==> config.mk <==
export PLATFORM = asap7
export DESIGN_NAME = ob_cmd_issuer
export DESIGN_NICKNAME = d
export VERILOG_FILES = /design/src/rtl/ob_pkg.sv /design/src/rtl/ob_cmd_issuer.sv
export SDC_FILE = /design/constraint.sdc
export NUM_CORES = 1
export LEC_CHECK = 0
export BUFFER_PORTS_ARGS = -buffer_cell BUFx2_ASAP7_75t_R
export CAP_MARGIN = 30
export CORE_MARGIN = 2
export CORE_UTILIZATION = 23
export CORNER = TC
export DETAILED_ROUTE_END_ITERATION = 8
export PLACE_DENSITY = 0.43
export SYNTH_ARGS = -nofsm -noshare
export SYNTH_HDL_FRONTEND = slang
export SYNTH_SLANG_ARGS = --single-unit
==> constraint.sdc <==
# times in ps, capacitances in fF
create_clock -name clk -period 628 [get_ports clk]
set_clock_uncertainty 15 [all_clocks]
set_input_delay 62.8 -clock clk [delete_from_list [all_inputs] [get_ports clk]]
set_output_delay 62.8 -clock clk [all_outputs]
set_load 5 [all_outputs]
==> src/rtl/ob_pkg.sv <==
// Shared orderbook definitions: op encodings, message types and issuer states.
// Imported by the command issuer and by the orderbook itself.
package ob_pkg;

  localparam logic [2:0] OP_IDLE   = 3'b000;
  localparam logic [2:0] OP_ADD    = 3'b100;
  localparam logic [2:0] OP_MATCH  = 3'b101;
  localparam logic [2:0] OP_REMOVE = 3'b110;
  localparam logic [2:0] OP_MODIFY = 3'b111;

  localparam int QTY_LSB = 16;
  localparam int QTY_MSB = 31;

  typedef enum logic [1:0] {
    MSG_ADD    = 2'b00,
    MSG_CANCEL = 2'b01,
    MSG_MODIFY = 2'b10,
    MSG_RSVD   = 2'b11
  } msg_type_e;

  typedef enum logic {
    ST_IDLE  = 1'b0,
    ST_MATCH = 1'b1
  } state_e;

endpackage

==> src/rtl/ob_cmd_issuer.sv <==
// Translates order messages into orderbook ops, one registered op per cycle,
// and runs a bounded match loop after every add.
module ob_cmd_issuer
  import ob_pkg::*;
#(
  parameter int DATA_SIZE    = 64,
  parameter int FIFO_SIZE    = 64,
  parameter int PTR_WIDTH    = $clog2(FIFO_SIZE),
  parameter int PRICE_LEVELS = 256,
  parameter int PRICE_WIDTH  = $clog2(PRICE_LEVELS),
  parameter int MAX_QUEUES   = 1024,
  parameter int PTR_QUEUE    = $clog2(MAX_QUEUES),
  parameter int MATCH_LIMIT  = 64,
  parameter int MCNT_WIDTH   = $clog2(MATCH_LIMIT + 1)
) (
  input  logic                   clk,
  input  logic                   reset,
  input  logic                   msg_valid,
  output logic                   msg_ready,
  input  logic [1:0]             msg_type,
  input  logic                   msg_side,
  input  logic [PRICE_WIDTH-1:0] msg_price,
  input  logic [PTR_QUEUE-1:0]   msg_q_index,
  input  logic [PTR_WIDTH-1:0]   msg_index,
  input  logic [DATA_SIZE-1:0]   msg_data,
  input  logic                   flush,
  input  logic                   matching,
  output logic [2:0]             op_flag,
  output logic                   side,
  output logic [PRICE_WIDTH-1:0] price,
  output logic [PTR_QUEUE-1:0]   op_q_index,
  output logic [PTR_WIDTH-1:0]   op_index,
  output logic [DATA_SIZE-1:0]   op_data,
  output logic                   busy,
  output logic                   err_bad_msg,
  output logic                   err_match_timeout,
  output logic [31:0]            match_cycles
);

  localparam logic [MCNT_WIDTH-1:0] MCNT_MAX = MCNT_WIDTH'(MATCH_LIMIT);
  localparam logic [MCNT_WIDTH-1:0] MCNT_ONE = MCNT_WIDTH'(1);

  state_e                 state_q, state_d;
  logic [MCNT_WIDTH-1:0]  mcnt_q, mcnt_d;
  logic [2:0]             op_flag_q, op_flag_d;
  logic                   side_q, side_d;
  logic [PRICE_WIDTH-1:0] price_q, price_d;
  logic [PTR_QUEUE-1:0]   op_q_index_q, op_q_index_d;
  logic [PTR_WIDTH-1:0]   op_index_q, op_index_d;
  logic [DATA_SIZE-1:0]   op_data_q, op_data_d;
  logic                   err_bad_q, err_bad_d;
  logic                   err_to_q, err_to_d;
  logic [31:0]            match_cycles_q, match_cycles_d;
  logic                   accept;

  // Handshake: a message transfers on any edge where msg_valid && msg_ready;
  // msg_ready depends on state alone, never on msg_valid.
  assign msg_ready = (state_q == ST_IDLE);
  assign accept    = msg_valid && msg_ready;

  always_comb begin
    state_d        = state_q;
    mcnt_d         = mcnt_q;
    op_flag_d      = OP_IDLE;
    side_d         = side_q;
    price_d        = price_q;
    op_q_index_d   = op_q_index_q;
    op_index_d     = op_index_q;
    op_data_d      = op_data_q;
    err_bad_d      = err_bad_q;
    err_to_d       = err_to_q;
    match_cycles_d = match_cycles_q;

    case (state_q)
      ST_IDLE: begin
        if (accept) begin
          case (msg_type_e'(msg_type))
            MSG_ADD: begin
              op_flag_d    = OP_ADD;
              side_d       = msg_side;
              price_d      = msg_price;
              op_data_d    = msg_data;
              op_q_index_d = '0;
              op_index_d   = '0;
              mcnt_d       = '0;
              state_d      = ST_MATCH;
            end
            MSG_CANCEL, MSG_MODIFY: begin
              op_flag_d    = (msg_type_e'(msg_type) == MSG_CANCEL) ? OP_REMOVE : OP_MODIFY;
              side_d       = msg_side;
              price_d      = msg_price;
              op_q_index_d = msg_q_index;
              op_index_d   = msg_index;
              op_data_d    = msg_data;
            end
            default: err_bad_d = 1'b1;
          endcase
        end
      end
      ST_MATCH: begin
        // mcnt==0 forces the first match op, so matching is only looked at
        // on edges that close a 101 cycle.
        if (flush) begin
          state_d = ST_IDLE;
        end else if (mcnt_q == '0) begin
          op_flag_d = OP_MATCH;
          mcnt_d    = MCNT_ONE;
        end else if (!matching) begin
          state_d = ST_IDLE;
        end else if (mcnt_q == MCNT_MAX) begin
          state_d  = ST_IDLE;
          err_to_d = 1'b1;
        end else begin
          op_flag_d = OP_MATCH;
          mcnt_d    = mcnt_q + MCNT_ONE;
        end
      end
      default: state_d = ST_IDLE;
    endcase

    if (op_flag_d == OP_MATCH) match_cycles_d = match_cycles_q + 32'd1;
  end

  always_ff @(posedge clk or posedge reset) begin
    if (reset) begin
      state_q        <= ST_IDLE;
      mcnt_q         <= '0;
      op_flag_q      <= OP_IDLE;
      side_q         <= 1'b0;
      price_q        <= '0;
      op_q_index_q   <= '0;
      op_index_q     <= '0;
      op_data_q      <= '0;
      err_bad_q      <= 1'b0;
      err_to_q       <= 1'b0;
      match_cycles_q <= '0;
    end else begin
      state_q        <= state_d;
      mcnt_q         <= mcnt_d;
      op_flag_q      <= op_flag_d;
      side_q         <= side_d;
      price_q        <= price_d;
      op_q_index_q   <= op_q_index_d;
      op_index_q     <= op_index_d;
      op_data_q      <= op_data_d;
      err_bad_q      <= err_bad_d;
      err_to_q       <= err_to_d;
      match_cycles_q <= match_cycles_d;
    end
  end

  assign op_flag           = op_flag_q;
  assign side              = side_q;
  assign price             = price_q;
  assign op_q_index        = op_q_index_q;
  assign op_index          = op_index_q;
  assign op_data           = op_data_q;
  assign busy              = (state_q != ST_IDLE);
  assign err_bad_msg       = err_bad_q;
  assign err_match_timeout = err_to_q;
  assign match_cycles      = match_cycles_q;

endmodule
==> key figures, run 1 <==
Run status
  • Status: finished clean

Pwr
  • Sw Pwr: 386 uW
  • Maximum vdd drop: 1.93 mV
  • Power Internal: 647 uW
  • Leak: 90.6 nW
  • Seq pwr share: 36.0%
  • Net Sw Frac: 37.3%
  • Logic pwr share: 39.0%
  • Clock Power Share: 25.0%
  • Power per cell area: 7740 nW/um2

Die
  • Die W: 23.8 um
  • Die area: 566 um2
  • Row cnt: 72
  • Core area: 383 um2
  • I/O pins: 224
  • Die Span Y: 23.8 um
  • Starting density of the core: 23.5%

Final layout
  • Register area: 50.8 um2
  • Filler cells: 1954
  • Area growth, synth to finish: 48.3%
  • # diodes: 0
  • Proportion of layout cells with a drive suffix above 1: 48.2%
  • NumNets Final: 1228
  • Footprint of the multi-input gates: 31.2 um2

Timing
  • Max_slew headroom: 35.9%
  • Min Tclk post-route: 412 ps
  • Least-Margin Pin Slew: 205 ps
  • Fin. Hold Viols: 0
  • Unrepaired setup endpoints after global routing: false
  • Period utilisation layout: 65.5%
  • Achievable Freq: 2430 MHz
  • Hold slack: 6.67 ps
  • Post-route setup TNS: 0 ps
  • Setup violators final: 0
  • Slew Viols, Final: 0

Synth
  • Sequential area share after synthesis: 56.4%
  • Mapped Avg Cell Area: 0.151 um2
  • Synthesis Warnings: 1
  • Seq cells post-synth: 134
  • Post-Synthesis Cells: 595
  • Most instantiated cells after synthesis: 138 x INVx1, 134 x DFFASRHQNx1, 80 x NAND2x1, 74 x OA21x2, 22 x BUFx2
  • Post-synth top area share: 56.4%
  • Count leader, synth: INVx1
  • Largest area contributor in the netlist: DFFASRHQNx1
  • Mapped Area: 90.0 um2
  • Synth top area cells: DFFASRHQNx1 56%, OA21x2 8.4%, NAND2x1 7.8%
  • Synth cell types: 26
  • Main synth FF type: DFFASRHQNx1
  • Async S/R FF share, synth: 100%

Clock tree
  • Root Driver: BUFx4
  • Postcts setup bufs: 0
  • CTS tree: done
  • Worst-skew pair later-pin latency: 85 ps
  • Clock transition at the registers of the reported paths: 15 ps
  • Clock sinks: 134
  • H-Tree Depth: 4
  • Clock tree buffer depth: 2
  • TritonCTS Buffers: 17

Worst setup path
  • Req. time, crit path: 679 ps
  • Worst setup SP type: register
  • Crit-path max FO: 20
  • Worst Path Arrival: 463 ps
  • Critical path endpoint category: register
  • WS Path Type: reg -> reg

Route
  • Drt wl/cell: 1.98 um
  • DRC viols: 0
  • Detailed Route Iter0 Violations: 127
  • 1st-pass router iterations: 3
  • DRT Wirelength: 2.54 mm
  • Vias/cell: 5.64
  • M4 Wirelength: 299 um
  • Post-route ant nets: 0
  • Routed length on M2: 1.02 mm
  • DR WL M3: 1.08 mm
  • Vias: 7252

Global route
  • GR Overflow Total: 0
  • Pin count of the biggest net entering global routing: 70
  • Vias in the first global route: 6676
  • GRT Util Overall: 5.40%
  • First-pass GRT wire length: 3.82 mm

Placement
  • Post-DP HPWL: 1.87 mm
  • GPL Wtd Cong: 0.528
  • PortBufs: 223

Min path
  • Type of the worst min-delay path: in -> reg

Job
  • # Max-Cap Violations: 0
==> worst max-delay path, cell delays in order, from the launching register on <==
cell         delay [ps]
DFFASRHQNx1          72
OR4x1                57
OR5x1                63
OR4x1                93
OR4x1                56
XNOR2x2              30
==> final timing paths <==
| kind | end | slack [ps] | startpoint | depth (start not counted) |
|---|---|---|---|---|
| worst max-delay path | match_cycles[25] | 216 | match_cycles[2] | 5 |
| worst min-delay path | err_bad_msg | 7 | msg_type[1] | 3 |
| max in group asynchronous | op_index[3] | 435 | reset | 5 |
| worst max register to register | match_cycles[25] | 216 | match_cycles[2] | 5 |
| worst min register to register | op_data[10] | 55 | op_data[10] | 2 |
| min in group asynchronous | op_data[37] | 22 | reset | 4 |
==> state kept, by name (all words and copies together), names as in the netlist <==
register / flops
err_match_timeout: 1
price: 8
op_data: 64
busy: 1
side: 1
op_flag: 3
mcnt_q: 7
match_cycles: 32
err_bad_msg: 1
op_index: 6
op_q_index: 10
==> cell type report <==
| cell class | instances | share of cell area [%] |
|---|---|---|
| Tap cell | 144 | 3.15 |
| Multi-Input combinational cell | 296 | 23.4 |
| Tie cell | 134 | 4.39 |
| Clock buffer | 27 | 3.77 |
| Timing Repair Buffer | 410 | 22.6 |
| Inverter | 139 | 4.60 |
| Clock inverter | 1 | 0.0546 |
| Sequential cell | 134 | 38.0 |
==> power by group through the flow <==
stage / logic [mW] / clock network, mW / registers, mW
final: 0.403 / 0.259 / 0.372
after detailed placement: 0.389 / 0 / 0.376
after floorplan: 0.287 / 0 / 0.369
after CTS: 0.408 / 0.266 / 0.372
after global placement: 0.389 / 0 / 0.376
after global routing: 0.424 / 0.275 / 0.377
==> kinds of logic (layout without fill, tap and decap cells) <==
kind of cell	after synthesis	count (layout)	share of synthesized area, %
other cells	1	134	0.0486
buf+inv	164	577	8.84
flops	134	134	56.4
simple gates	158	158	16.2
compound gates	107	107	12.8
xor+xnor	31	31	5.69
==> through the flow <==
| step | cells | total power [mW] | util [%] | area (um2) | setup WS (ps) |
|---|---|---|---|---|---|
| floorplan | 728 | 0.656 | - | 95.8 | 189 |
| global placement | 1074 | 0.765 | 30.0 | 115 | 225 |
| detailed placement | 1074 | 0.765 | 30.0 | 115 | 220 |
| CTS | 1274 | 1.05 | 34.6 | 133 | 218 |
| global route | 1285 | 1.08 | 34.8 | 134 | 204 |
| finish | 1285 | 1.03 | 34.8 | 134 | 216 |
==> metal layers <==
metal | part of all wire [%] | global-route usage (%) | vias up
M7 | 0 | 0 | -
M6 | 0 | 0 | 0
M5 | 6.1 | 2.29 | 0
M4 | 12 | 3.13 | 125
M3 | 42 | 9.37 | 403
M2 | 40 | 12.1 | 3934
M1 | - | - | 2790
==> placed cells by master (no fill, tap or decap), types with 2 or more instances in the layout <==
master       synthesis  routed
BUFx2               22     408
INVx1              138     137
DFFASRHQNx1        134     134
TIEHIx1              1     134
NAND2x1             80      80
OA21x2              74      74
OR4x1               21      21
XNOR2x2             21      21
BUFx10               0      21
OR3x1               17      17
AO22x1              16      16
OR5x1               10      10
XNOR2x1             10      10
NOR2x1               8       8
AO21x1               9       8
OR2x2                7       7
AND2x2               5       5
AND3x1               4       4
BUFx8                0       4
AND4x1               3       3
OAI21x1              3       3
AND5x1               3       3
AO221x1              2       2
BUFx6f               0       2
==> repair_timing <==
action | CTS | global route
hold buffers | 172 | 11
endpoints found under the hold margin | 110 | 13
resized for setup | 0 | 0
Power figures use the tool's default switching activity.
==> inputs of run 2 (changes only) <==
Clock period 628 ps to 430 ps, I/O delays scaled along.
==> key figures, run 2 (synthesis gave the netlist of run 1 again) <==
Timing
  • Setup violators final: 0 (unchanged)
  • Fin. Hold Viols: 0 (unchanged)
  • Least-Margin Pin Slew: 260 ps (was 205 ps)
  • Unrepaired setup endpoints after global routing: false (unchanged)
  • Min Tclk post-route: 382 ps (was 412 ps)
  • Post-route setup TNS: 0 ps (unchanged)
  • Achievable Freq: 2620 MHz (was 2430 MHz)
  • Period utilisation layout: 88.9% (was 65.5%)
  • Max_slew headroom: 18.6% (was 35.9%)
  • Slew Viols, Final: 0 (unchanged)

Placement
  • Post-DP HPWL: 1.93 mm (was 1.87 mm)
  • GPL Wtd Cong: 0.534 (was 0.528)
  • Placed inst area: 115 um2 (about the same)
  • PortBufs: 223 (unchanged)

Worst setup path
  • WS Path Type: reg -> reg (unchanged)
  • Req. time, crit path: 481 ps (was 679 ps)
  • FF-to-FF End: match_cycles[14] (was match_cycles[25])
  • Worst Path Arrival: 433 ps (was 463 ps)
  • Critical path endpoint category: register (unchanged)
  • Worst setup path end: match_cycles[14] (was match_cycles[25])
  • Reg-to-reg startpoint: match_cycles[2] (unchanged)
  • Worst setup SP type: register (unchanged)
  • CP Launch Point: match_cycles[2] (unchanged)
  • Crit-path max FO: 20 (unchanged)
  • Reg2reg path depth: 6 (was 5)
  • Flop-to-flop setup slack: 48 ps (was 216 ps)

Final layout
  • Area growth, synth to finish: 56.8% (was 48.3%)
  • Cell area after layout: 141 um2 (was 134 um2)
  • Commonest cells after routing, fill and taps aside: 506 x BUFx2, 137 x INVx1, 134 x DFFASRHQNx1, 134 x TIEHIx1, 80 x NAND2x1 (was 408 x BUFx2, 137 x INVx1, 134 x DFFASRHQNx1, 134 x TIEHIx1, 80 x NAND2x1)
  • Max FFs per register: 64 (unchanged)
  • # diodes: 0 (unchanged)
  • Proportion of layout cells with a drive suffix above 1: 52.6% (was 48.2%)
  • NumNets Final: 1331 (was 1228)
  • Commonest non-fill, non-tap cell in the layout: BUFx2 (unchanged)

Route
  • Vias: 7634 (was 7252)
  • Post-route ant nets: 0 (unchanged)
  • Drt wl/cell: 1.89 um (was 1.98 um)
  • 1st-pass router iterations: 4 (was 3)
  • Detailed Route Iter0 Violations: 169 (was 127)
  • DRC viols: 0 (unchanged)
  • Vias/cell: 5.48 (was 5.64)
  • DRT Wirelength: 2.64 mm (was 2.54 mm)

Die
  • Die area: 566 um2 (unchanged)
  • Core area: 383 um2 (unchanged)
  • I/O pins: 224 (unchanged)
  • Starting density of the core: 23.5% (unchanged)
  • Row cnt: 72 (unchanged)
  • Die W: 23.8 um (unchanged)
  • Die Span Y: 23.8 um (unchanged)

Clock tree
  • Clock tree buffer depth: 2 (unchanged)
  • Worst-skew pair later-pin latency: 86 ps (was 85 ps)
  • Clock transition at the registers of the reported paths: 16 ps (was 15 ps)
  • H-Tree Depth: 4 (unchanged)
  • Clock sinks: 134 (unchanged)
  • Root Driver: BUFx4 (unchanged)
  • CTS tree: done (unchanged)
  • TritonCTS Buffers: 17 (unchanged)

Pwr
  • Maximum vdd drop: 3.09 mV (was 1.93 mV)
  • Power per cell area: 11200 nW/um2 (was 7740 nW/um2)
  • Leak: 98.7 nW (was 90.6 nW)

Global route
  • First-pass GRT wire length: 3.93 mm (was 3.82 mm)
  • GR Overflow Total: 0 (unchanged)
  • Vias in the first global route: 6980 (was 6676)
  • GRT Util Overall: 5.52% (was 5.40%)
  • Pin count of the biggest net entering global routing: 90 (was 70)

Min path
  • Type of the worst min-delay path: in -> reg (unchanged)
  • Hold Startpoint: msg_type[1] (unchanged)

Job
  • # Max-Cap Violations: 0 (unchanged)

Run status
  • Status: finished clean (unchanged)
-- run 2: per-layer routing --
metal  vias up  global-route usage [%]  wire length, um
M7           -                       0                0
M6           0                       0                0
M5           0                    1.80              137
M4         124                    3.42              323
M3         419                    9.78             1120
M2        4092                    12.4             1050
M1        2999                       -                -
-- run 2: stage by stage --
stage          util (%)  setup WS (ps)  power [mW]  instances  hold WS [ps]
2_1_floorplan         -           10.5       0.958        728          34.7
3_3_place_gp       30.1           54.5        1.12       1078          51.3
3_5_place_dp       30.1           49.1        1.12       1078          51.6
4_1_cts            35.8           47.3        1.59       1335         -39.0
5_1_grt            36.8           38.4        1.65       1392          1.51
6_report           36.8           47.8        1.59       1392          4.84
-- run 2: final cells by class --
type / count / area [um2]
Sequential cell: 134 / 50.8
Tap cell: 144 / 4.20
Clock buffer: 23 / 4.43
Inverter: 139 / 6.14
Tie cell: 134 / 5.86
Timing Repair Buffer: 513 / 37.7
Fill cell: 1975 / 242
Clock inverter: 9 / 0.758
Multi-Input combinational cell: 296 / 31.2
-- run 2: worst min-delay path by stage --
stage                    endpoint  slack, ps  depth (start not counted)
floorplan             op_index[0]         35                          1
global placement    op_q_index[0]         51                          2
detailed placement    op_index[3]         52                          2
CTS                   op_data[58]        -39                          2
global route           op_flag[1]          2                          3
finish                 op_flag[1]          5                          3
-- run 2: critical path: stages (launching register included) --
cell         delay, ps
DFFASRHQNx1         72
OR4x1               57
OR5x1               63
OR4x1               42
BUFx3               35
OR4x1               44
XNOR2x2             30
-- run 2: where the power goes --
part,internal (mW),leakage (nW),switching [mW]
Combinational,0.302,66.8,0.367
Clock,0.221,7.44,0.157
Sequential,0.464,24.4,0.0751
-- run 2: timing repair --
action                                 in CTS  in global routing
setup buffers                               0                  0
hold buffers                              225                 57
endpoints found under the hold margin     147                 72
resized for setup                           0                  0
==> inputs of run 3 (changes only) <==
Settings changed: CORE_MARGIN 2 to default, CORE_UTILIZATION 23 to 50, PLACE_DENSITY 0.43 to 0.78.
==> key figures, run 3 (synthesis gave the netlist of run 1 again) <==
Final layout
  • Fin cells: 1285 (was 1392)
  • Proportion of layout cells with a drive suffix above 1: 50.2% (was 52.6%)
  • # diodes: 0 (unchanged)
  • Area growth, synth to finish: 50.5% (was 56.8%)
  • Cell area after layout: 135 um2 (was 141 um2)
  • Max FFs per register: 64 (unchanged)
  • Filler cells: 745 (was 1975)
  • Commonest non-fill, non-tap cell in the layout: BUFx2 (unchanged)
  • NumNets Final: 1270 (was 1331)
  • Commonest cells after routing, fill and taps aside: 446 x BUFx2, 137 x INVx1, 134 x DFFASRHQNx1, 134 x TIEHIx1, 80 x NAND2x1 (was 506 x BUFx2, 137 x INVx1, 134 x DFFASRHQNx1, 134 x TIEHIx1, 80 x NAND2x1)

Worst setup path
  • Req. time, crit path: 477 ps (was 481 ps)
  • Critical Path Max Stage Delay: 73 ps (was 72 ps)
  • Flop-to-flop setup slack: 43 ps (was 48 ps)
  • Cell family with most CP delay: simple AND/OR/NAND/NOR gates (unchanged)
  • Worst Path Arrival: 434 ps (was 433 ps)
  • Crit-path max FO: 20 (unchanged)
  • WS Path Type: reg -> reg (unchanged)
  • Critical path depth in cells: 6 (unchanged)
  • Critical path endpoint category: register (unchanged)
  • Reg-to-reg startpoint: match_cycles[2] (unchanged)
  • Worst setup SP type: register (unchanged)
  • Reg2reg path depth: 6 (unchanged)
  • Worst-path cell chain: OR4x1 > OR5x1 > OR4x1 > BUFx3 > OR4x1 > XNOR2x2 (unchanged)
  • WP buf/inv: 1 (unchanged)
  • Crit-path most repeated cell: OR4x1 (unchanged)
  • Worst path slowest cell: DFFASRHQNx1 (unchanged)
  • FF-to-FF End: match_cycles[31] (was match_cycles[14])

Die
  • I/O pins: 224 (unchanged)
  • Starting density of the core: 51.0% (was 23.5%)
  • Die Span Y: 15.4 um (was 23.8 um)
  • Core area: 176 um2 (was 383 um2)
  • Die W: 15.4 um (was 23.8 um)
  • Die area: 238 um2 (was 566 um2)
  • Row cnt: 49 (was 72)

Pwr
  • Sw Pwr: 583 uW (was 599 uW)
  • Leak: 94.1 nW (was 98.7 nW)
  • Net Sw Frac: 38.0% (was 37.8%)
  • Power Internal: 949 uW (was 986 uW)
  • Clock Power Share: 24.7% (was 23.8%)
  • Power per cell area: 11300 nW/um2 (was 11200 nW/um2)
  • Maximum vdd drop: 4.25 mV (was 3.09 mV)
  • Logic pwr share: 39.9% (was 42.2%)
  • Seq pwr share: 35.4% (was 34.0%)

Clock tree
  • TritonCTS Buffers: 17 (unchanged)
  • Clock tree buffer depth: 2 (unchanged)
  • Worst-skew pair later-pin latency: 83 ps (was 86 ps)
  • Clock sinks: 134 (unchanged)
  • CTS tree: done (unchanged)
  • H-Tree Depth: 4 (unchanged)
  • Postcts setup bufs: 0 (unchanged)
  • Clock transition at the registers of the reported paths: 15 ps (was 16 ps)
  • Root Driver: BUFx4 (unchanged)

Timing
  • Post-route setup TNS: 0 ps (unchanged)
  • Achievable Freq: 2580 MHz (was 2620 MHz)
  • Fin. Hold Viols: 0 (unchanged)
  • Max_slew headroom: 39.9% (was 18.6%)
  • Period utilisation layout: 90.0% (was 88.9%)
  • Setup violators final: 0 (unchanged)
  • Setup ws final: 43.0 ps (was 47.8 ps)
  • Unrepaired setup endpoints after global routing: false (unchanged)
  • Min Tclk post-route: 387 ps (was 382 ps)
  • Hold slack: 3.17 ps (was 4.84 ps)
  • Least-Margin Pin Slew: 192 ps (was 260 ps)
  • Slew Viols, Final: 0 (unchanged)

Placement
  • Post-DP HPWL: 1.42 mm (was 1.93 mm)
  • Place WS: 49.6 ps (was 49.1 ps)
  • Placed inst area: 114 um2 (was 115 um2)
  • Placed insts: 1031 (was 1078)
  • GPL Wtd Cong: 0.558 (was 0.534)
  • PortBufs: 223 (unchanged)

Min path
  • Type of the worst min-delay path: in -> reg (unchanged)
  • Worst hold path depth: 4 (was 3)
  • WHS Endpoint: op_data[43] (was op_flag[1])
  • Hold Startpoint: msg_data[43] (was msg_type[1])

Route
  • DRC viols: 0 (unchanged)
  • Detailed Route Iter0 Violations: 168 (was 169)
  • DRT Wirelength: 2.27 mm (was 2.64 mm)
  • 1st-pass router iterations: 2 (was 4)
  • Post-route ant nets: 0 (unchanged)
  • Vias/cell: 6.02 (was 5.48)
  • DR WL M3: 1.16 mm (was 1.12 mm)
  • Vias: 7739 (was 7634)
  • Routed length on M2: 734 um (was 1.05 mm)
  • M4 Wirelength: 253 um (was 323 um)
  • Drt wl/cell: 1.77 um (was 1.89 um)

Job
  • # Max-Cap Violations: 0 (unchanged)

Global route
  • GRT Util Overall: 11.3% (was 5.52%)
  • Pin count of the biggest net entering global routing: 105 (was 90)
  • Vias in the first global route: 7273 (was 6980)
  • GR Overflow Total: 0 (unchanged)
  • First-pass GRT wire length: 3.52 mm (was 3.93 mm)

Run status
  • Status: finished clean (unchanged)
-- run 3: worst reg2reg max path, delay by kind of cell (launching register included) --
| family | cells | stage delay, ps |
|---|---|---|
| XOR/XNOR | 1 | 30 |
| buffers and inverters | 1 | 34 |
| flip-flops | 1 | 73 |
| AND/OR/NAND/NOR | 4 | 214 |
-- run 3: cell type report --
| cell class | count | area (um2) | area share (%) |
|---|---|---|---|
| sequential | 134 | 50.8 | 37.5 |
| timing repair buffer | 452 | 33.2 | 24.5 |
| multi-input combinational | 296 | 31.2 | 23.1 |
| inverter | 139 | 6.14 | 4.53 |
| tie | 134 | 5.86 | 4.33 |
| clock buffer | 24 | 4.61 | 3.40 |
| tap | 98 | 2.86 | 2.11 |
| clock inverter | 8 | 0.714 | 0.528 |
-- run 3: layer usage --
metal	up-vias	part of all wire (%)	track usage, %
M1	2875	-	-
M2	4110	32	24.6
M3	617	51	23.1
M4	137	11	3.23
M5	0	5.5	4.34
M6	0	0	0
M7	-	0	0
-- run 3: worst max-delay path by stage --
stage / from / endpoint
6_report: match_cycles[2] / match_cycles[31]
3_3_place_gp: match_cycles[2] / match_cycles[20]
4_1_cts: match_cycles[2] / match_cycles[31]
3_5_place_dp: match_cycles[2] / match_cycles[20]
5_1_grt: match_cycles[2] / match_cycles[19]
2_1_floorplan: reset / busy
-- run 3: power groups by stage --
stage / Combinational [mW] / Sequential (mW) / Clock (mW)
after floorplan: 0.420 / 0.539 / 0
after global placement: 0.554 / 0.545 / 0
after detailed placement: 0.557 / 0.547 / 0
after CTS: 0.601 / 0.540 / 0.382
after global routing: 0.634 / 0.549 / 0.392
final: 0.611 / 0.542 / 0.378
-- run 3: per-stage QoR --
step,utilization (%),power (mW)
2_1_floorplan,-,0.958
3_3_place_gp,64.6,1.10
3_5_place_dp,64.6,1.10
4_1_cts,76.0,1.52
5_1_grt,76.7,1.57
6_report,76.7,1.53
-- run 3: repair_timing --
item                      4_1_cts  5_1_grt
hold endpoints to repair      166       19
gates resized for setup         0        0
hold buffers                  205       17
